### src/rtl/hazard_stall_controller.sv
// Front-end stall/bubble/flush sequencing for the 5-stage MIPS pipeline.
// Covers load-use, branch-in-ID operand dependencies and HI/LO reads behind a busy MDU.
module hazard_stall_controller #(
  parameter int unsigned MDU_LATENCY = 4,
  parameter int unsigned CNT_W       = 4
) (
  input  logic       clk,
  input  logic       reset,
  input  logic [4:0] IF_ID_rs,
  input  logic [4:0] IF_ID_rt,
  input  logic       ID_uses_rs,
  input  logic       ID_uses_rt,
  input  logic       ID_is_branch,
  input  logic       ID_is_mdu,
  input  logic       ID_reads_hilo,
  input  logic       branch_taken,
  input  logic [4:0] ID_EX_rd,
  input  logic       ID_EX_RegWrite,
  input  logic       ID_EX_MemRead,
  input  logic [4:0] EX_MEM_rd,
  input  logic       EX_MEM_MemRead,
  output logic       PC_Write,
  output logic       IF_ID_Write,
  output logic       ID_EX_Bubble,
  output logic       IF_ID_Flush,
  output logic       mdu_busy
);

  typedef enum logic {IDLE, DATA_STALL} state_t;

  state_t           r_state;
  logic [1:0]       r_rem;
  logic [CNT_W-1:0] r_mdu_cnt;

  logic       w_ex_match;
  logic       w_mem_match;
  logic [1:0] w_demand;
  logic       w_mdu_busy;
  logic       w_mdu_hazard;
  logic       w_stall;

  // Register 0 is hard-wired, so it never creates a dependency.
  assign w_ex_match  = (ID_uses_rs && IF_ID_rs != 5'd0 && IF_ID_rs == ID_EX_rd) ||
                       (ID_uses_rt && IF_ID_rt != 5'd0 && IF_ID_rt == ID_EX_rd);
  assign w_mem_match = (ID_uses_rs && IF_ID_rs != 5'd0 && IF_ID_rs == EX_MEM_rd) ||
                       (ID_uses_rt && IF_ID_rt != 5'd0 && IF_ID_rt == EX_MEM_rd);

  // NOTE: every signal assigned in always_comb gets a default first, so no latch is inferred.
  always_comb begin
    w_demand = 2'd0;
    if (ID_is_branch && ID_EX_MemRead && w_ex_match) begin
      w_demand = 2'd2;
    end else if ((ID_EX_MemRead && w_ex_match) ||
                 (ID_is_branch && ID_EX_RegWrite && !ID_EX_MemRead && w_ex_match) ||
                 (ID_is_branch && EX_MEM_MemRead && w_mem_match)) begin
      w_demand = 2'd1;
    end
  end

  assign w_mdu_busy   = (r_mdu_cnt != '0);
  assign w_mdu_hazard = (ID_is_mdu || ID_reads_hilo) && w_mdu_busy;

  // Reset forces the combinational outputs to their reset values in the same cycle.
  assign w_stall = !reset && ((r_state == DATA_STALL) || (w_demand != 2'd0) || w_mdu_hazard);

  assign PC_Write     = !w_stall;
  assign IF_ID_Write  = !w_stall;
  assign ID_EX_Bubble = w_stall;
  assign IF_ID_Flush  = !reset && branch_taken && !w_stall;
  assign mdu_busy     = !reset && w_mdu_busy;

  // NOTE: sequential state uses non-blocking assignments only, so all registers update together.
  always_ff @(posedge clk) begin
    if (reset) begin
      r_state   <= IDLE;
      r_rem     <= 2'd0;
      r_mdu_cnt <= '0;
    end else begin
      case (r_state)
        IDLE: begin
          if (w_demand == 2'd2) begin
            r_state <= DATA_STALL;
            r_rem   <= 2'd1;
          end
        end
        DATA_STALL: begin
          r_rem <= r_rem - 2'd1;
          if (r_rem <= 2'd1) r_state <= IDLE;
        end
        default: r_state <= IDLE;
      endcase

      // A stalled MDU op does not issue, so it only reloads once it leaves ID.
      if (ID_is_mdu && !w_stall) begin
        r_mdu_cnt <= CNT_W'(MDU_LATENCY);
      end else if (w_mdu_busy) begin
        r_mdu_cnt <= r_mdu_cnt - CNT_W'(1);
      end
    end
  end

endmodule

### config.mk
export PLATFORM = asap7
export DESIGN_NAME = hazard_stall_controller
export DESIGN_NICKNAME = d
export VERILOG_FILES = /design/src/rtl/hazard_stall_controller.sv
export SDC_FILE = /design/constraint.sdc
export NUM_CORES = 1
export LEC_CHECK = 0
export BUFFER_PORTS_ARGS = -buffer_cell BUFx4_ASAP7_75t_R
export CAP_MARGIN = 10
export CORE_ASPECT_RATIO = 1.2
export CORE_MARGIN = 2
export CORE_UTILIZATION = 40
export CORNER = BC
export CTS_CLUSTER_DIAMETER = 50
export DETAILED_ROUTE_END_ITERATION = 12
export PLACE_DENSITY = 0.7
export SYNTH_ARGS = -nofsm -noshare
export SYNTH_HDL_FRONTEND = slang
export SYNTH_SLANG_ARGS = --single-unit
### constraint.sdc
# times in ps, capacitances in fF
create_clock -name clk -period 200 [get_ports clk]
set_input_delay 30 -clock clk [delete_from_list [all_inputs] [get_ports clk]]
set_output_delay 30 -clock clk [all_outputs]
set_load 1 [all_outputs]
### asap7_excerpts/config.mk
# From asap7/config.mk (excerpt)
# The design's config.mk overrides what is set with ?=.
export DONT_USE_CELLS          = *x1p*_ASAP7* *xp*_ASAP7*
export DONT_USE_CELLS          += SDF* ICG*
export IO_PLACER_H             ?= M4
export IO_PLACER_V             ?= M5
export PLACE_DENSITY ?= 0.60
export MIN_ROUTING_LAYER       ?= M2
export MIN_CLK_ROUTING_LAYER   ?= M4
export MAX_ROUTING_LAYER       ?= M7
### asap7_excerpts/tech.lef
# From asap7/lef/asap7_tech_1x_201209.lef (excerpt)
LAYER M1
  TYPE ROUTING ;
  DIRECTION VERTICAL ;
  PITCH 0.036 ;
  WIDTH 0.018 ;
END M1
LAYER M2
  TYPE ROUTING ;
  DIRECTION HORIZONTAL ;
  WIDTH 0.018 ;
  PITCH 0.045 0.036 ;
END M2
LAYER M3
  TYPE ROUTING ;
  DIRECTION VERTICAL ;
  PITCH 0.036 ;
  WIDTH 0.018 ;
END M3
LAYER M4
  TYPE ROUTING ;
  DIRECTION HORIZONTAL ;
  PITCH 0.048 ;
  WIDTH 0.024 ;
END M4
LAYER M5
  TYPE ROUTING ;
  DIRECTION VERTICAL ;
  PITCH 0.048 ;
  WIDTH 0.024 ;
END M5
LAYER M6
  TYPE ROUTING ;
  DIRECTION HORIZONTAL ;
  PITCH 0.064 ;
  WIDTH 0.032 ;
END M6
LAYER M7
  TYPE ROUTING ;
  DIRECTION VERTICAL ;
  PITCH 0.064 ;
  WIDTH 0.032 ;
  TYPE ROUTING ;
  DIRECTION VERTICAL ;
END M7
# From asap7/lef/asap7sc7p5t_28_R_1x_220121a.lef (excerpt)
SITE asap7sc7p5t
  CLASS CORE ;
  SIZE 0.054 BY 0.270 ;
END asap7sc7p5t
### asap7_excerpts/setRC.tcl
# From asap7/setRC.tcl (excerpt)
# kohm/um and fF/um, for estimates until the routed wires are extracted.
set_layer_rc -layer M2 -resistance 4.62311E-02 -capacitance 1.84542E-01
set_layer_rc -layer M3 -resistance 3.63251E-02 -capacitance 1.53955E-01
set_layer_rc -layer M4 -resistance 2.03083E-02 -capacitance 1.89434E-01
set_layer_rc -layer M5 -resistance 1.93005E-02 -capacitance 1.71593E-01
set_layer_rc -layer M6 -resistance 1.18619E-02 -capacitance 1.76146E-01
set_layer_rc -layer M7 -resistance 1.25311E-02 -capacitance 1.47030E-01
set_wire_rc -signal -resistance 3.23151E-02 -capacitance 1.73323E-01
set_wire_rc -clock -resistance 5.13971E-02 -capacitance 1.44549E-01
### asap7_excerpts/cells.lib
/* An excerpt, not the whole library; the values are those that the flow read. Cells: for some kinds
   of gate, the type with the most total area after synthesis of the first run. Some cells of the
   worst setup path after layout of the first run are included. Some of that path's arcs have their
   delay table, with only the index points near the path's slews and loads. Of an arc's conditions,
   only those that set its delay on the path are kept. The other tables are samples, cut to their
   first index points. All files have the units and conditions of the first. Everything else is left
   out. */
/* asap7/lib/NLDM/asap7sc7p5t_AO_RVT_FF_nldm_211120.lib.gz */
library (asap7sc7p5t_AO_RVT_FF_nldm_211120) {
  delay_model : table_lookup;
  capacitive_load_unit (1,ff);
  leakage_power_unit : "1pW";
  time_unit : "1ps";
  voltage_unit : "1V";
  input_threshold_pct_fall : 50;
  input_threshold_pct_rise : 50;
  nom_temperature : 0;
  nom_voltage : 0.77;
  output_threshold_pct_fall : 50;
  output_threshold_pct_rise : 50;
  slew_lower_threshold_pct_fall : 10;
  slew_lower_threshold_pct_rise : 10;
  slew_upper_threshold_pct_fall : 90;
  slew_upper_threshold_pct_rise : 90;
  operating_conditions (PVT_0P77V_0C) {
    process : 1;
    temperature : 0;
    voltage : 0.77;
  }
  lu_table_template (delay_template_7x7_x1) {
    variable_1 : input_net_transition;
    variable_2 : total_output_net_capacitance;
  }
  cell (AOI211x1_ASAP7_75t_R) {
    area : 0.17496;
    leakage_power () {
      value : 49.4074;
    }
    pin (Y) {
      direction : output;
      function : "(!A1 * !B * !C) + (!A2 * !B * !C)";
    }
    pin (A1) {
      direction : input;
      capacitance : 0.91577;
      rise_capacitance : 0.9071;
      fall_capacitance : 0.91577;
    }
    pin (A2) {
      direction : input;
      capacitance : 0.997;
      rise_capacitance : 0.981187;
      fall_capacitance : 0.997;
    }
    pin (B) {
      direction : input;
      capacitance : 0.975073;
      rise_capacitance : 0.958762;
      fall_capacitance : 0.975073;
    }
    pin (C) {
      direction : input;
      capacitance : 1.05968;
      rise_capacitance : 1.05968;
      fall_capacitance : 1.05803;
    }
  }
  cell (AOI21x1_ASAP7_75t_R) {
    area : 0.11664;
    pin (Y) {
      direction : output;
      function : "(!A1 * !B) + (!A2 * !B)";
      timing () {
        related_pin : "B";
        timing_sense : negative_unate;
        timing_type : combinational;
        when : "(A1 * !A2)";
        cell_rise (delay_template_7x7_x1) {
          index_1 ("10, 20");
          index_2 ("0.36, 0.72");
          values ( \
            "8.05003, 9.04459", \
            "10.1169, 11.4443" \
          );
        }
      }
    }
    pin (A1) {
      direction : input;
      capacitance : 1.23979;
      rise_capacitance : 1.22328;
      fall_capacitance : 1.23979;
    }
    pin (A2) {
      direction : input;
      capacitance : 1.08977;
      rise_capacitance : 1.08884;
      fall_capacitance : 1.08977;
    }
    pin (B) {
      direction : input;
      capacitance : 1.24162;
      rise_capacitance : 1.24162;
      fall_capacitance : 1.23913;
    }
  }
}
/* asap7/lib/NLDM/asap7sc7p5t_INVBUF_RVT_FF_nldm_220122.lib.gz */
library (asap7sc7p5t_INVBUF_RVT_FF_nldm_211120) {
  lu_table_template (delay_template_7x7_x1) {
    variable_1 : input_net_transition;
    variable_2 : total_output_net_capacitance;
  }
  cell (BUFx6f_ASAP7_75t_R) {
    area : 0.1458;
    pin (Y) {
      direction : output;
      function : "A";
      timing () {
        related_pin : "A";
        timing_sense : positive_unate;
        timing_type : combinational;
        cell_rise (delay_template_7x7_x1) {
          index_1 ("5, 10");
          index_2 ("2.88, 5.76");
          values ( \
            "11.1796, 12.8783", \
            "12.7552, 14.4453" \
          );
        }
      }
    }
    pin (A) {
      direction : input;
      capacitance : 1.33316;
      rise_capacitance : 1.33316;
      fall_capacitance : 1.32962;
    }
  }
}
/* asap7/lib/NLDM/asap7sc7p5t_OA_RVT_FF_nldm_211120.lib.gz */
library (asap7sc7p5t_OA_RVT_FF_nldm_211120) {
  lu_table_template (delay_template_7x7_x1) {
    variable_1 : input_net_transition;
    variable_2 : total_output_net_capacitance;
  }
  cell (OA211x2_ASAP7_75t_R) {
    area : 0.11664;
    pin (Y) {
      direction : output;
      function : "(A1 * B * C) + (A2 * B * C)";
      timing () {
        related_pin : "B";
        timing_sense : positive_unate;
        timing_type : combinational;
        when : "(A1 * !A2 * C)";
        cell_rise (delay_template_7x7_x1) {
          index_1 ("5, 10, 20");
          index_2 ("1.44, 2.88, 5.76");
          values ( \
            "19.9853, 22.859, 27.6357", \
            "21.0047, 23.8775, 28.6563", \
            "23.1398, 26.0131, 30.7879" \
          );
        }
      }
    }
    pin (A1) {
      direction : input;
      capacitance : 0.541166;
      rise_capacitance : 0.536639;
      fall_capacitance : 0.541166;
    }
    pin (A2) {
      direction : input;
      capacitance : 0.570419;
      rise_capacitance : 0.570067;
      fall_capacitance : 0.570419;
    }
    pin (B) {
      direction : input;
      capacitance : 0.437017;
      rise_capacitance : 0.437017;
      fall_capacitance : 0.430291;
    }
    pin (C) {
      direction : input;
      capacitance : 0.447261;
      rise_capacitance : 0.447261;
      fall_capacitance : 0.439142;
    }
  }
  cell (OAI21x1_ASAP7_75t_R) {
    area : 0.11664;
    pin (Y) {
      direction : output;
      function : "(!A1 * !A2) + (!B)";
      timing () {
        related_pin : "A2";
        timing_sense : negative_unate;
        timing_type : combinational;
        cell_fall (delay_template_7x7_x1) {
          index_1 ("10, 20");
          index_2 ("1.44, 2.88");
          values ( \
            "8.62288, 11.5487", \
            "10.1542, 13.3661" \
          );
        }
      }
    }
    pin (A1) {
      direction : input;
      capacitance : 1.23921;
      rise_capacitance : 1.23921;
      fall_capacitance : 1.22492;
    }
    pin (A2) {
      direction : input;
      capacitance : 1.07892;
      rise_capacitance : 1.07761;
      fall_capacitance : 1.07892;
    }
    pin (B) {
      direction : input;
      capacitance : 1.37889;
      rise_capacitance : 1.37827;
      fall_capacitance : 1.37889;
    }
  }
}
/* asap7/lib/NLDM/asap7sc7p5t_SIMPLE_RVT_FF_nldm_211120.lib.gz */
library (asap7sc7p5t_SIMPLE_RVT_FF_nldm_250407) {
  lu_table_template (delay_template_7x7) {
    variable_1 : input_net_transition;
    variable_2 : total_output_net_capacitance;
  }
  power_lut_template (power_template_7x7) {
    variable_1 : input_transition_time;
    variable_2 : total_output_net_capacitance;
  }
  cell (AND3x2_ASAP7_75t_R) {
    area : 0.10206;
    pin (Y) {
      direction : output;
      function : "(A * B * C)";
      timing () {
        related_pin : "C";
        timing_sense : positive_unate;
        timing_type : combinational;
        cell_rise (delay_template_7x7) {
          index_1 ("10, 20, 40");
          index_2 ("1.44, 2.88");
          values ( \
            "21.5565, 24.4839", \
            "22.8341, 25.763", \
            "24.8464, 27.8319" \
          );
        }
      }
    }
    pin (A) {
      direction : input;
      capacitance : 0.654126;
      rise_capacitance : 0.653265;
      fall_capacitance : 0.654126;
    }
    pin (B) {
      direction : input;
      capacitance : 0.612335;
      rise_capacitance : 0.612335;
      fall_capacitance : 0.60135;
    }
    pin (C) {
      direction : input;
      capacitance : 0.645518;
      rise_capacitance : 0.645518;
      fall_capacitance : 0.633676;
    }
  }
  cell (AND4x1_ASAP7_75t_R) {
    area : 0.10206;
    pin (Y) {
      direction : output;
      function : "(A * B * C * D)";
      timing () {
        related_pin : "A";
        timing_sense : positive_unate;
        timing_type : combinational;
        cell_rise (delay_template_7x7) {
          index_1 ("20, 40");
          index_2 ("1.44, 2.88");
          values ( \
            "25.654, 30.4707", \
            "29.4923, 34.4487" \
          );
        }
      }
    }
    pin (A) {
      direction : input;
      capacitance : 0.65759;
      rise_capacitance : 0.656388;
      fall_capacitance : 0.65759;
    }
    pin (B) {
      direction : input;
      capacitance : 0.613859;
      rise_capacitance : 0.613859;
      fall_capacitance : 0.603316;
    }
    pin (C) {
      direction : input;
      capacitance : 0.612111;
      rise_capacitance : 0.612111;
      fall_capacitance : 0.600632;
    }
    pin (D) {
      direction : input;
      capacitance : 0.630056;
      rise_capacitance : 0.630056;
      fall_capacitance : 0.617848;
    }
  }
  cell (XNOR2x2_ASAP7_75t_R) {
    area : 0.16038;
    cell_leakage_power : 154.365;
    leakage_power () {
      value : 154.365;
    }
    pin (Y) {
      direction : output;
      function : "(A * B) + (!A * !B)";
      internal_power () {
        related_pin : "B";
        rise_power (power_template_7x7) {
          index_1 ("5, 10, 20");
          index_2 ("1.44, 2.88, 5.76");
          values ( \
            "1.28126, 1.30148, 1.31864", \
            "1.26902, 1.28803, 1.30624", \
            "1.2616, 1.28099, 1.29937" \
          );
        }
      }
    }
    pin (A) {
      direction : input;
      capacitance : 1.08224;
      rise_capacitance : 1.07583;
      fall_capacitance : 1.08224;
    }
    pin (B) {
      direction : input;
      capacitance : 1.01434;
      rise_capacitance : 1.01434;
      fall_capacitance : 0.918217;
    }
  }
}
/* asap7/lib/NLDM/asap7sc7p5t_SEQ_RVT_FF_nldm_220123.lib */
library (asap7sc7p5t_SEQ_RVT_FF_nldm_220123) {
  lu_table_template (delay_template_7x7) {
    variable_1 : input_net_transition;
    variable_2 : total_output_net_capacitance;
  }
  cell (DFFHQNx1_ASAP7_75t_R) {
    area : 0.2916;
    leakage_power () {
      value : 150.698;
    }
    pin (QN) {
      direction : output;
      function : "IQN";
      timing () {
        related_pin : "CLK";
        timing_sense : non_unate;
        timing_type : rising_edge;
        cell_rise (delay_template_7x7) {
          index_1 ("10, 20, 40");
          index_2 ("0.72, 1.44, 2.88");
          values ( \
            "35.3278, 38.6193, 44.0722", \
            "37.8917, 41.225, 46.6707", \
            "41.5975, 44.9369, 50.3807" \
          );
        }
      }
    }
    pin (CLK) {
      direction : input;
      capacitance : 0.52201;
      rise_capacitance : 0.517449;
      fall_capacitance : 0.52201;
    }
    pin (D) {
      direction : input;
      capacitance : 0.62135;
      rise_capacitance : 0.62135;
      fall_capacitance : 0.619256;
    }
    ff (IQN,IQNN) {
      clocked_on : "CLK";
      next_state : "!D";
    }
  }
}
-- Word-level counts from Yosys, hierarchy flattened
Cells that the tools add are included.
- output and inout bits: 5
- register bits: 7
- input bits: 31
- word-level logic and storage cells: 59
- add/subtract/negate cells: 2
- bitwise logic cells: 1
- equality and inequality tests: 6
- reductions and logical operators: 36
- $lt $le $gt $ge: 1
- multiplexer cells: 9
- operator list (operator ; number):
    5-bit equality test ; 4
    1-bit logical AND ; 20
    5-bit nonzero test ; 2
    1-bit logical OR ; 7
    3-bit two-way mux ; 2
    2-bit two-way mux ; 2
    2-bit one-hot mux with 2 select lines ; 1
    2-bit nonzero test ; 2
    4-bit nonzero test ; 1
    4-bit by 1-bit subtractor with 4-bit output (second input constant) ; 1
    1-bit logical NOT ; 3
    1-bit two-way mux ; 3
    2-bit equality test (second input constant) ; 1
    2-bit by 1-bit <= comparator with 1-bit output (second input constant) ; 1
    2-bit != test (second input constant) ; 1
    1-bit one-hot mux with 2 select lines ; 1
    2-bit OR reduction ; 1
    2-bit by 1-bit subtractor with 2-bit output (second input constant) ; 1
    1-bit inverter ; 1

-- Longest topological paths before layout
Gate-level depths: netlist of the first run.
- word-level depth: 16
- gate-level depth with buffers: 6
- mapped depth without buffers: 5

-- Worst setup path before layout of the first run
Ideal clock, no wire load.
- kind: input to output
- from: input port IF_ID_rs[0]
- to: output port PC_Write
- data required time: 170.0 ps
- data arrival time: 147.4 ps
- path slack: 22.6 ps
- path buffers: 1
- cell stages on the path: 6
- cells stage by stage: XNOR2x2 > AND5x2 > AOI22x1 > OA211x2 > OR2x2 > BUFx2
- cells in the longest elaborated chain, start to end: 14
- elaborated cells on any way between the ends: 21
- classes of those cells: 2 x eq/ne; 2 x mux; 17 x reduce/logical
- RTL lines (what ; RTL line ; source):
    from (decl) ; 9 ; input logic [4:0] IF_ID_rs,
    5-bit nonzero test ; 43, 45 ;
    1-bit logical AND ; 43, 45 ;
    1-bit logical AND ; 43 ; assign w_ex_match = (ID_uses_rs && IF_ID_rs != 5'd0 && IF_ID_rs == ID_EX_rd) ||
    1-bit logical OR ; 43 ;
    1-bit logical AND (on tied branches) ; 53, 54 ;
    1-bit logical OR ; 53 ; end else if ((ID_EX_MemRead && w_ex_match) ||
    1-bit logical OR ; 54 ; (ID_is_branch && ID_EX_RegWrite && !ID_EX_MemRead && w_ex_match) ||
    1-bit two-way mux ; 53 ;
    2-bit two-way mux (*) ; 51 ; if (ID_is_branch && ID_EX_MemRead && w_ex_match) begin
    2-bit nonzero test (*) ; 64 ; assign w_stall = !reset && ((r_state == DATA_STALL) || (w_demand != 2'd0) || w_mdu_hazard);
    1-bit logical OR (*) (2 in series) ; 64 ;
    1-bit logical AND (*) ; 64 ;
    1-bit logical NOT (*) ; - ;
    to (decl) ; 22 ; output logic PC_Write,
Every way passes the cells marked *; elsewhere a longest branch is shown, timed or not.

-- Final worst setup path of the first run
- from: register r_mdu_cnt[3]
- to: output port IF_ID_Flush
- cells in the longest elaborated chain, start to end: 6
- RTL lines (what ; RTL line ; source):
    from (decl) ; 33 ; logic [CNT_W-1:0] r_mdu_cnt;
    from (signal assigned) ; 95 ; r_mdu_cnt <= CNT_W'(MDU_LATENCY);
    from (signal assigned) ; 97 ; r_mdu_cnt <= r_mdu_cnt - CNT_W'(1);
    4-bit nonzero test ; 60 ; assign w_mdu_busy = (r_mdu_cnt != '0);
    1-bit logical AND ; 61 ; assign w_mdu_hazard = (ID_is_mdu || ID_reads_hilo) && w_mdu_busy;
    1-bit logical OR ; 64 ;
    1-bit logical AND ; 64 ;
    1-bit logical NOT ; 69 ; assign IF_ID_Flush = !reset && branch_taken && !w_stall;
    1-bit logical AND ; 69 ;
    to (decl) ; 25 ; output logic IF_ID_Flush,
Every way passes these cells.

-- Use of the excerpt's cells after synthesis of the first run
- instances and area (library cell ; number ; area of all instances (µm²)):
    XNOR2x2 ; 17 ; 2.726
    DFFHQNx1 ; 7 ; 2.041
    AOI211x1 ; 3 ; 0.525
    AND4x1 ; 4 ; 0.408
    AOI21x1 ; 2 ; 0.233
    OA211x2 ; 2 ; 0.233
    OAI21x1 ; 2 ; 0.233
    AND3x2 ; 1 ; 0.102
    other types (15) ; 35 ; 3.543
    total ; 73 ; 10.046

-- Worst setup path after layout of the first run, arc by arc
Loads are pin plus wire capacitance. Wire resistance can move a delay away from a plain table lookup.
- kind: register to output
- clock arrival at the launching flip-flop: 27.7 ps
- arc by arc (library cell ; arc ; transitions ; wire delay to the input (ps) ; input transition (ps) ; output load (fF) ; arc delay (ps)):
    DFFHQNx1 ; CLK to QN ; rise to rise ; 0.0 ; 11.7 ; 2.70 ; 43.7
    AND4x1 ; A to Y ; rise to rise ; 0.2 ; 25.1 ; 1.92 ; 28.2
    OAI21x1 ; A2 to Y ; rise to fall ; 0.2 ; 18.0 ; 1.45 ; 9.8
    AOI21x1 ; B to Y ; fall to rise ; 0.2 ; 16.7 ; 0.51 ; 9.9
    OA211x2 ; B to Y ; rise to rise ; 0.0 ; 11.4 ; 3.29 ; 24.7
    AND3x2 ; C to Y ; rise to rise ; 0.1 ; 15.9 ; 1.36 ; 22.1
    BUFx6f ; A to Y ; rise to rise ; 0.1 ; 9.9 ; 1.34 ; 11.8
- data arrival time: 178.9 ps
- data required time: 170.0 ps
- path slack: -8.9 ps

==> qor.csv, run 1 <==
stage;metric;value;unit
status;status;complete, but fails checks;
status;failing checks;setup timing;
clock_tree;Reg clk slew, reported paths;12;ps
cells_and_area;Core Util, Final;66.84;%
timing;hold slack;19.29;ps
min_path;hold path cells;2;
timing;Slew Viols, Final;0;
critical_path;crit start category;flip-flop;
power_and_ir_drop;PD cells;20300;mW/mm2
placement;GPL Wtd Cong;0.5204;
yosys;synthesized instance count;73;
yosys;Synth area leader;XNOR2x2;
placement;pre-CTS WS;-7.029;ps
power_and_ir_drop;cell leakage power;10.75;nW
critical_path;kind of end point of the critical path;output port;
placement;placed cells;146;
critical_path;Register-to-Register Path Depth;5;
yosys;syn_nets;104;
cells_and_area;non-filler instance count after layout;152;
drt;drt first pass iters;2;
power_and_ir_drop;Max IR drop VDD;7198;uV
die;die height;9.489;um
global_routing;largest net degree at the start of global routing;8;
yosys;Cell Area, Synth;10.05;um2
clock_tree;CTS tree;built;
yosys;flops & latches, synth;7;
timing;Finish-stage setup viols;3;
clock_tree;cts bufs inserted;3;
critical_path;critical path class;flip-flop to output port;
critical_path;Arr. time, crit path;179;ps
yosys;xor/xnor share of the synthesized area;32.37;%
clock_tree;CTS Hold Bufs;0;
yosys;Synth area leaders;XNOR2x2 (27%), DFFHQNx1 (20%), AOI211x1 (5.2%);
timing;Worst slew margin;89.08;%
drt;WL/cell;1.704;um
global_routing;Global Route Usage Sum;3.922;%
drt;DR WL M3;125;um
placement;number of port buffers;35;
drt;Vias/cell;5.072;
clock_tree;Sink Count;7;
timing;RSZ-0062 raised after global routing;true;
cells_and_area;Ant. Diodes;0;
yosys;adder-cell share of the synthesized area;0;%
placement;DP Area;14.76;um2
timing;Max Freq;4787;MHz
timing;final worst-path setup slack;-8.898;ps
yosys;top-area cell type share of the netlist area;27.14;%
cells_and_area;nets@finish;146;
yosys;post-synthesis simple-gate area fraction;25.69;%
drt;Routed Wire Length;259;um
clock_tree;Longest Clk Path Bufs;2;
die;die extent in x;8.574;um
critical_path;Worst path slowest cell;DFFHQNx1;
die;Core Region;22.99;um2
run;Max-cap violations;0;
drt;DR iter-0 viols;3;
global_routing;vias in the first global route;877;
drt;Vias;771;
clock_tree;H-tree depth;1;
die;Initial Util;43.69;%
yosys;YS warnings;1;
placement;HPWL Detailed;245.7;um
yosys;syn_area_per_cell;0.1376;um2
yosys;proportion of synthesized chip area in sequential cells;20.32;%
timing;fin crit period;208.9;ps
timing;Clock Skew;1.643;ps
die;DIE AREA;81.36;um2
yosys;Compound-Gate Fraction of Synth Area;18.00;%
cells_and_area;Filler Cell Count;127;
die;I/O pin count;36;
timing;Final Cycle Share;104.4;%
global_routing;first-pass GRT wire length;406;um
timing;Hold Violations, Final;0;
cells_and_area;most frequent cells in the layout;BUFx4 (31), XNOR2x2 (17), DFFHQNx1 (7), NOR2x1 (5), INVx1 (5);
cells_and_area;leading cell type in the layout, fill and taps excluded;BUFx4;
min_path;hold crit path type;input port to flip-flop;
yosys;main combinational cell family by area after synthesis;XOR/XNOR gates;
yosys;distinct cell type count of the synthesized netlist;23;
clock_tree;clk root buf;BUFx2;
cells_and_area;fraction of layout cells with a size suffix above 1;64.04;%
cells_and_area;area grow syn2layout;52.97;%
drt;antenna viol nets, final;0;
drt;Remaining DRCs;0;
timing;Slew @ Worst Pin;34.94;ps
critical_path;CP cell instances;AND4x1, OAI21x1, AOI21x1, OA211x2, AND3x2, BUFx6f;
die;# rows;19;
critical_path;CP max FO;4;
cells_and_area;fin area;15.37;um2
clock_tree;Clock Latency Late Sink;28;ps
drt;M4 Wirelength;36;um
critical_path;Crit path required time;170;ps
global_routing;Overflow after GRT;0;
drt;WL M2;76;um
critical_path;CP max stage delay;44;ps
worst max-delay path, delay by kind of cell, from the launching register on:
family                 cells  cell delay [ps]
AO/OA/AOI/OAI              3               44
AND/OR/NAND/NOR            2               50
flip-flops                 1               44
buffers and inverters      1               12
where the power goes:
group / internal (mW) / total, mW / switching (mW)
combinational: 0.117 / 0.184 / 0.0673
clock: 0.0263 / 0.0466 / 0.0203
sequential: 0.0721 / 0.0813 / 0.00917
final timing paths:
kind	from	endpoint	slack (ps)
max reg2reg	r_mdu_cnt[0]$_SDFFE_PP0P_	r_mdu_cnt[2]$_SDFFE_PP0P_	58
min reg2reg	r_mdu_cnt[3]$_SDFFE_PP0P_	r_mdu_cnt[3]$_SDFFE_PP0P_	38
min	reset	r_mdu_cnt[3]$_SDFFE_PP0P_	19
max	r_mdu_cnt[3]$_SDFFE_PP0P_	IF_ID_Flush	-9
registers in the layout (all words and copies together), names as in the netlist:
register   count
r_mdu_cnt      4
r_rem          2
r_state        1
per-stage QoR:
stage,power (mW),TNS (ps)
after floorplan,0.1859,0
after global placement,0.2458,-16.60
after detailed placement,0.2466,-18.26
after CTS,0.3095,-34.56
after global routing,0.3223,-49.88
final,0.3120,-24.42
synthesized netlist by cell type (all sizes together):
cell type,instances
AND2,4
AND3,3
AND4,4
AND5,3
AO21,1
AO22,1
AOI21,2
AOI211,3
AOI22,1
BUF,2
DFFHQN,7
INV,5
NAND2,2
NOR2,5
OA21,2
OA211,2
OAI21,2
OR2,2
OR5,2
XNOR2,20
per-layer routing:
layer / vias up / share of wire (%) / GRT usage, %
M5: 0 / 8.5 / 3.119
M2: 375 / 29 / 5.378
M4: 17 / 14 / 2.670
M3: 43 / 48 / 8.207
M6: 0 / 0 / 0
M1: 336 / - / -
M7: - / 0 / 0
final cells by class:
type	count	area, um2	area share, %
multi-input cells	59	7.640	49.72
repair buffers	39	4.068	26.47
clock buffers	4	0.2916	1.898
flip-flops and latches	7	2.041	13.28
well taps	38	1.108	7.211
inverters	5	0.2187	1.423
what timing repair did:
action | CTS | global route
setup buffers | 1 | 1
pin swaps | 4 | 0
gates resized for setup | 7 | 0
endpoints found under the setup margin | 4 | 4
kinds of logic after synthesis:
group,Yosys count
AOI/OAI and AO/OA,14
xor gates and xnor gates,20
buffers and inverters,7
DFF,7
and+or+nand+nor,25
(Power assumes the default switching activity.)
==> run 2: changes to the inputs <==
CELL_PAD_IN_SITES_DETAIL_PLACEMENT = 2   (was not set)
CELL_PAD_IN_SITES_GLOBAL_PLACEMENT = 2   (was not set)
CORE_ASPECT_RATIO = 1.25   (was 1.2)
CORE_UTILIZATION = 28   (was 40)
PLACE_DENSITY = not set   (was 0.7)
PLACE_DENSITY_LB_ADDON = 0.1   (was not set)
==> run 2 against run 1 <==
Effect of this change: the flow still finishes with violations (setup timing); global-route usage is 0.35 points lower; routed wire length is 10% higher; first-iteration DRC count grew to 3.3 times the previous value; critical endpoint unchanged; critical path type unchanged; largest power group unchanged.
==> qor.csv, run 2 (synthesized netlist as in run 1, its figures left out) <==
stage;metric;value;unit;change
drt;WL/cell;1.765;um;was 1.704 um
timing;Hold Violations, Final;0;;unchanged
global_routing;largest net degree at the start of global routing;8;;unchanged
timing;final worst-path setup slack;-9.922;ps;was -8.898 ps
placement;DP Area;15.05;um2;was 14.76 um2
min_path;Hold Crit Start;reset;;unchanged
critical_path;kind of end point of the critical path;output port;;unchanged
cells_and_area;max reg flops;4;;unchanged
timing;Slew @ Worst Pin;35.12;ps;was 34.94 ps
die;Core Region;34.29;um2;was 22.99 um2
clock_tree;Longest Clk Path Bufs;2;;unchanged
timing;Max Freq;4764;MHz;was 4787 MHz
placement;number of port buffers;35;;unchanged
timing;Slew Viols, Final;0;;unchanged
power_and_ir_drop;cell leakage power;10.75;nW;unchanged
clock_tree;Clock Latency Late Sink;27;ps;was 28 ps
min_path;hold crit path type;input port to flip-flop;;unchanged
cells_and_area;most frequent cells in the layout;BUFx4 (31), XNOR2x2 (17), DFFHQNx1 (7), NOR2x1 (5), INVx1 (5);;unchanged
die;# rows;24;;was 19
critical_path;reg2reg setup slack;57;ps;was 58 ps
cells_and_area;leading cell type in the layout, fill and taps excluded;BUFx4;;unchanged
placement;HPWL Detailed;271.7;um;was 245.7 um
drt;Vias;834;;was 771
drt;Remaining DRCs;0;;unchanged
global_routing;Overflow after GRT;0;;unchanged
placement;GPL Wtd Cong;0.5172;;was 0.5204
cells_and_area;Largest Register;r_mdu_cnt;;unchanged
placement;placed cells;156;;was 146
cells_and_area;non-filler instance count after layout;162;;was 152
drt;drt first pass iters;2;;unchanged
critical_path;reg-to-reg endpoint;r_mdu_cnt[2]$_SDFFE_PP0P_;;unchanged
die;die extent in x;9.357;um;was 8.574 um
global_routing;first-pass GRT wire length;444;um;was 406 um
clock_tree;Sink Count;7;;unchanged
run;Max-cap violations;0;;unchanged
drt;DR iter-0 viols;10;;was 3
die;Initial Util;29.30;%;was 43.69%
timing;Worst slew margin;89.03;%;was 89.08%
min_path;Worst Hold End;r_rem[0]$_SDFFE_PP0P_;;was r_mdu_cnt[3]$_SDFFE_PP0P_
cells_and_area;fraction of layout cells with a size suffix above 1;64.04;%;unchanged
timing;RSZ-0062 raised after global routing;true;;unchanged
timing;Clock Skew;1.290;ps;was 1.643 ps
die;die height;10.70;um;was 9.489 um
clock_tree;CTS tree;built;;unchanged
timing;Final Cycle Share;105.0;%;was 104.4%
cells_and_area;biggest regs;r_mdu_cnt: 4 flops, r_rem: 2 flops, r_state: 1 flops;;unchanged
global_routing;vias in the first global route;950;;was 877
drt;Routed Wire Length;286;um;was 259 um
die;I/O pin count;36;;unchanged
cells_and_area;area grow syn2layout;55.87;%;was 52.97%
timing;Finish-stage setup viols;3;;unchanged
critical_path;Crit path required time;170;ps;about the same
clock_tree;clk root buf;BUFx2;;unchanged
cells_and_area;fin area;15.66;um2;was 15.37 um2
critical_path;critical path class;flip-flop to output port;;unchanged
power_and_ir_drop;Total Power;0.3126;mW;was 0.3120 mW
clock_tree;H-tree depth;1;;unchanged
critical_path;crit start category;flip-flop;;unchanged
critical_path;Arr. time, crit path;180;ps;was 179 ps
status;failing checks;setup timing;;unchanged
global_routing;Global Route Usage Sum;3.574;%;was 3.922%
clock_tree;CTS Hold Bufs;0;;unchanged
critical_path;Register-to-Register Path Depth;5;;unchanged
min_path;hold path cells;2;;unchanged
critical_path;CP max FO;4;;unchanged
clock_tree;Reg clk slew, reported paths;11;ps;was 12 ps
drt;antenna viol nets, final;0;;unchanged
drt;Vias/cell;5.148;;was 5.072
status;status;complete, but fails checks;;unchanged
cells_and_area;Ant. Diodes;0;;unchanged
cells_and_area;nets@finish;146;;unchanged
die;DIE AREA;100.1;um2;was 81.36 um2
power_and_ir_drop;Max IR drop VDD;7296;uV;was 7198 uV
timing;setup TNS;-27.02;ps;was -24.42 ps
power_and_ir_drop;PD cells;19960;mW/mm2;was 20300 mW/mm2
timing;fin crit period;209.9;ps;was 208.9 ps
clock_tree;cts bufs inserted;3;;unchanged
critical_path;R2R Path Start;r_mdu_cnt[3]$_SDFFE_PP0P_;;was r_mdu_cnt[0]$_SDFFE_PP0P_
==> run 2: layer usage <==
metal | vias up | GRT usage, % | wire length (um)
M6 | 0 | 0 | 0
M1 | 337 | - | -
M5 | 0 | 2.774 | 34
M4 | 22 | 2.949 | 38
M3 | 48 | 7.692 | 143
M2 | 427 | 4.211 | 69
M7 | - | 0 | 0
==> run 2: report_power, final <==
group          switching (mW)  internal, mW
Combinational          0.0692         0.117
Clock                  0.0192        0.0263
Sequential            0.00895        0.0721
==> run 2: area by class of cell <==
type / instances / area [um2]
Timing Repair Buffer: 39 / 4.068
Multi-Input combinational cell: 59 / 7.640
Sequential cell: 7 / 2.041
Tap cell: 48 / 1.400
Clock buffer: 4 / 0.2916
Fill cell: 229 / 18.63
Inverter: 5 / 0.2187
==> run 2: per-stage QoR <==
| step | hold slack (ps) | worst slack (ps) | utilization (%) |
|---|---|---|---|
| floorplan | 35.44 | 22.58 | - |
| finish | 19.53 | -9.922 | 45.66 |
| global route | 19.87 | -16.50 | 45.66 |
| detailed placement | 38.09 | -6.694 | 43.88 |
| global placement | 37.82 | -6.835 | 43.88 |
| CTS | 19.33 | -11.26 | 45.41 |
==> run 2: worst max path at each step <==
| stage | slack [ps] | cells after the start | start | end |
|---|---|---|---|---|
| final | -10 | 6 | r_mdu_cnt[3]$_SDFFE_PP0P_ | IF_ID_Flush |
| after global routing | -17 | 6 | r_mdu_cnt[0]$_SDFFE_PP0P_ | IF_ID_Flush |
| after CTS | -11 | 6 | r_mdu_cnt[0]$_SDFFE_PP0P_ | IF_ID_Flush |
| after detailed placement | -7 | 7 | IF_ID_rs[4] | IF_ID_Flush |
| after global placement | -7 | 7 | IF_ID_rs[4] | IF_ID_Flush |
| after floorplan | 23 | 6 | IF_ID_rs[0] | PC_Write |
==> run 2: worst max-delay path, stage by stage (launching register included) <==
cell	delay, ps
DFFHQNx1	44
AND4x1	29
OAI21x1	10
AOI21x1	10
OA211x2	25
AND3x2	22
BUFx6f	12
==> run 2: repair_timing <==
item | 4_1_cts | 5_1_grt
setup buffers | 1 | 1
pin swaps | 4 | 0
endpoints found under the setup margin | 4 | 4
gates resized for setup | 7 | 0
==> run 3: changes to the inputs <==
CORE_UTILIZATION = 26   (was 28)
SKIP_CTS_REPAIR_TIMING = 1   (was not set)
clock period = 180 ps   (was 200 ps; I/O delays follow)
==> run 3 against run 2 <==
Effect of this change: the run still ends with setup timing unresolved; non-clock buffer count grew 1; first-iteration DRC count is 60% lower; combinational power increased by 4%; setup slack got worse by 20 ps.
==> qor.csv, run 3 (synthesized netlist as in run 1, its figures left out) <==
stage;metric;value;unit;change
timing;Worst slew margin;90.44;%;was 89.03%
timing;Clock Skew;1.550;ps;was 1.290 ps
drt;antenna viol nets, final;0;;unchanged
status;failing checks;setup timing;;unchanged
placement;number of port buffers;35;;unchanged
clock_tree;clk root buf;BUFx2;;unchanged
placement;HPWL Detailed;279.7;um;was 271.7 um
run;Max-cap violations;0;;unchanged
timing;Hold Violations, Final;0;;unchanged
placement;placed cells;161;;was 156
critical_path;CP max FO;4;;unchanged
drt;WL/cell;1.745;um;was 1.765 um
cells_and_area;biggest regs;r_mdu_cnt: 4 flops, r_rem: 2 flops, r_state: 1 flops;;unchanged
die;# rows;25;;was 24
power_and_ir_drop;cell leakage power;10.78;nW;was 10.75 nW
clock_tree;cts bufs inserted;3;;unchanged
cells_and_area;leading cell type in the layout, fill and taps excluded;BUFx4;;unchanged
critical_path;crit start category;flip-flop;;unchanged
critical_path;kind of end point of the critical path;output port;;unchanged
cells_and_area;Largest Register;r_mdu_cnt;;unchanged
timing;Max Freq;4758;MHz;
drt;Remaining DRCs;0;;unchanged
drt;drt first pass iters;2;;unchanged
timing;setup TNS;-109.9;ps;was -27.02 ps
timing;fin crit period;210.2;ps;
clock_tree;Longest Clk Path Bufs;2;;unchanged
die;Initial Util;27.29;%;was 29.30%
cells_and_area;most frequent cells in the layout;BUFx4 (33), XNOR2x2 (17), DFFHQNx1 (7);;was BUFx4 (31), XNOR2x2 (17), DFFHQNx1 (7), NOR2x1 (5), INVx1 (5)
cells_and_area;Ant. Diodes;0;;unchanged
clock_tree;CTS tree;built;;unchanged
cells_and_area;Core Util, Final;42.69;%;was 45.66%
clock_tree;Sink Count;7;;unchanged
power_and_ir_drop;PD cells;21350;mW/mm2;was 19960 mW/mm2
timing;Slew Viols, Final;0;;unchanged
drt;Vias/cell;4.879;;was 5.148
clock_tree;H-tree depth;1;;unchanged
cells_and_area;area grow syn2layout;56.45;%;was 55.87%
timing;Finish-stage setup viols;4;;was 3
clock_tree;Reg clk slew, reported paths;11;ps;about the same
global_routing;first-pass GRT wire length;453;um;was 444 um
die;Core Region;36.81;um2;was 34.29 um2
timing;final worst-path setup slack;-30.18;ps;was -9.922 ps
drt;Routed Wire Length;288;um;was 286 um
critical_path;Arr. time, crit path;183;ps;was 180 ps
status;status;complete, but fails checks;;unchanged
placement;GPL Wtd Cong;0.5017;;was 0.5172
cells_and_area;fraction of layout cells with a size suffix above 1;64.35;%;was 64.04%
die;die height;10.95;um;was 10.70 um
drt;DR iter-0 viols;4;;was 10
critical_path;critical path class;flip-flop to output port;;unchanged
die;DIE AREA;104.7;um2;was 100.1 um2
cells_and_area;nets@finish;147;;was 146
timing;Slew @ Worst Pin;30.59;ps;was 35.12 ps
power_and_ir_drop;Max IR drop VDD;8333;uV;was 7296 uV
global_routing;Global Route Usage Sum;3.452;%;was 3.574%
clock_tree;Clock Latency Late Sink;27;ps;about the same
die;I/O pin count;36;;unchanged
cells_and_area;max reg flops;4;;unchanged
cells_and_area;Filler Cell Count;244;;was 229
global_routing;Overflow after GRT;0;;unchanged
critical_path;Crit path required time;153;ps;was 170 ps
cells_and_area;non-filler instance count after layout;165;;was 162
drt;Vias;805;;was 834
global_routing;largest net degree at the start of global routing;8;;unchanged
timing;Final Cycle Share;116.8;%;
global_routing;vias in the first global route;933;;was 950
die;die extent in x;9.559;um;was 9.357 um
cells_and_area;fin area;15.72;um2;was 15.66 um2
min_path;hold crit path type;input port to flip-flop;;unchanged
placement;DP Area;15.37;um2;was 15.05 um2
timing;RSZ-0062 raised after global routing;true;;unchanged
[run 3: changes by cell type in the layout (fill, tap and decap cells not counted)]
cell    previous run  this run
BUFx3              4         5
BUFx4             31        33
BUFx6f             3         1
[run 3: where the power goes]
group | internal (mW) | switching [mW]
sequential | 0.0801 | 0.0109
combinational | 0.120 | 0.0733
clock | 0.0293 | 0.0215
total | 0.230 | 0.106
[run 3: final cells by class]
class | count | area [um2] | share of cell area [%]
multi-input combinational | 59 | 7.640 | 48.61
timing repair buffer | 40 | 4.068 | 25.88
tap | 50 | 1.458 | 9.276
clock buffer | 4 | 0.2916 | 1.855
inverter | 5 | 0.2187 | 1.391
sequential | 7 | 2.041 | 12.99
[run 3: worst paths after layout]
check	startpoint	to	slack, ps	depth (start not counted)
min reg2reg	r_rem[0]$_SDFFE_PP0P_	r_rem[0]$_SDFFE_PP0P_	44	1
max reg2reg	r_mdu_cnt[0]$_SDFFE_PP0P_	r_mdu_cnt[2]$_SDFFE_PP0P_	33	5
min	reset	r_rem[0]$_SDFFE_PP0P_	16	2
max	r_mdu_cnt[0]$_SDFFE_PP0P_	IF_ID_Flush	-30	6
[run 3: critical path, cell delays in order, from the launching register on]
cell and delay (ps):
DFFHQNx1 46, AND4x1 30, OAI21x1 10, AOI21x1 9
OA211x2 25, AND3x2 22, BUFx6f 12
[run 3: routing by layer]
metal | part of all wire [%] | global-route usage (%) | up-vias | routed length, um
M1 | - | - | 340 | -
M2 | 24 | 4.354 | 391 | 70
M3 | 52 | 7.220 | 49 | 149
M4 | 13 | 2.722 | 25 | 37
M5 | 10 | 2.602 | 0 | 30
M6 | 0 | 0 | 0 | 0
M7 | 0 | 0 | - | 0
[run 3: through the flow]
stage	setup slack (ps)	total power [mW]	hold WS [ps]
after detailed placement	-21.18	0.2870	43.14
after CTS	-34.89	0.3376	16.27
final	-30.18	0.3355	16.35
after global routing	-35.40	0.3467	17.34
after global placement	-21.17	0.2846	43.32
after floorplan	6.308	0.2065	35.44
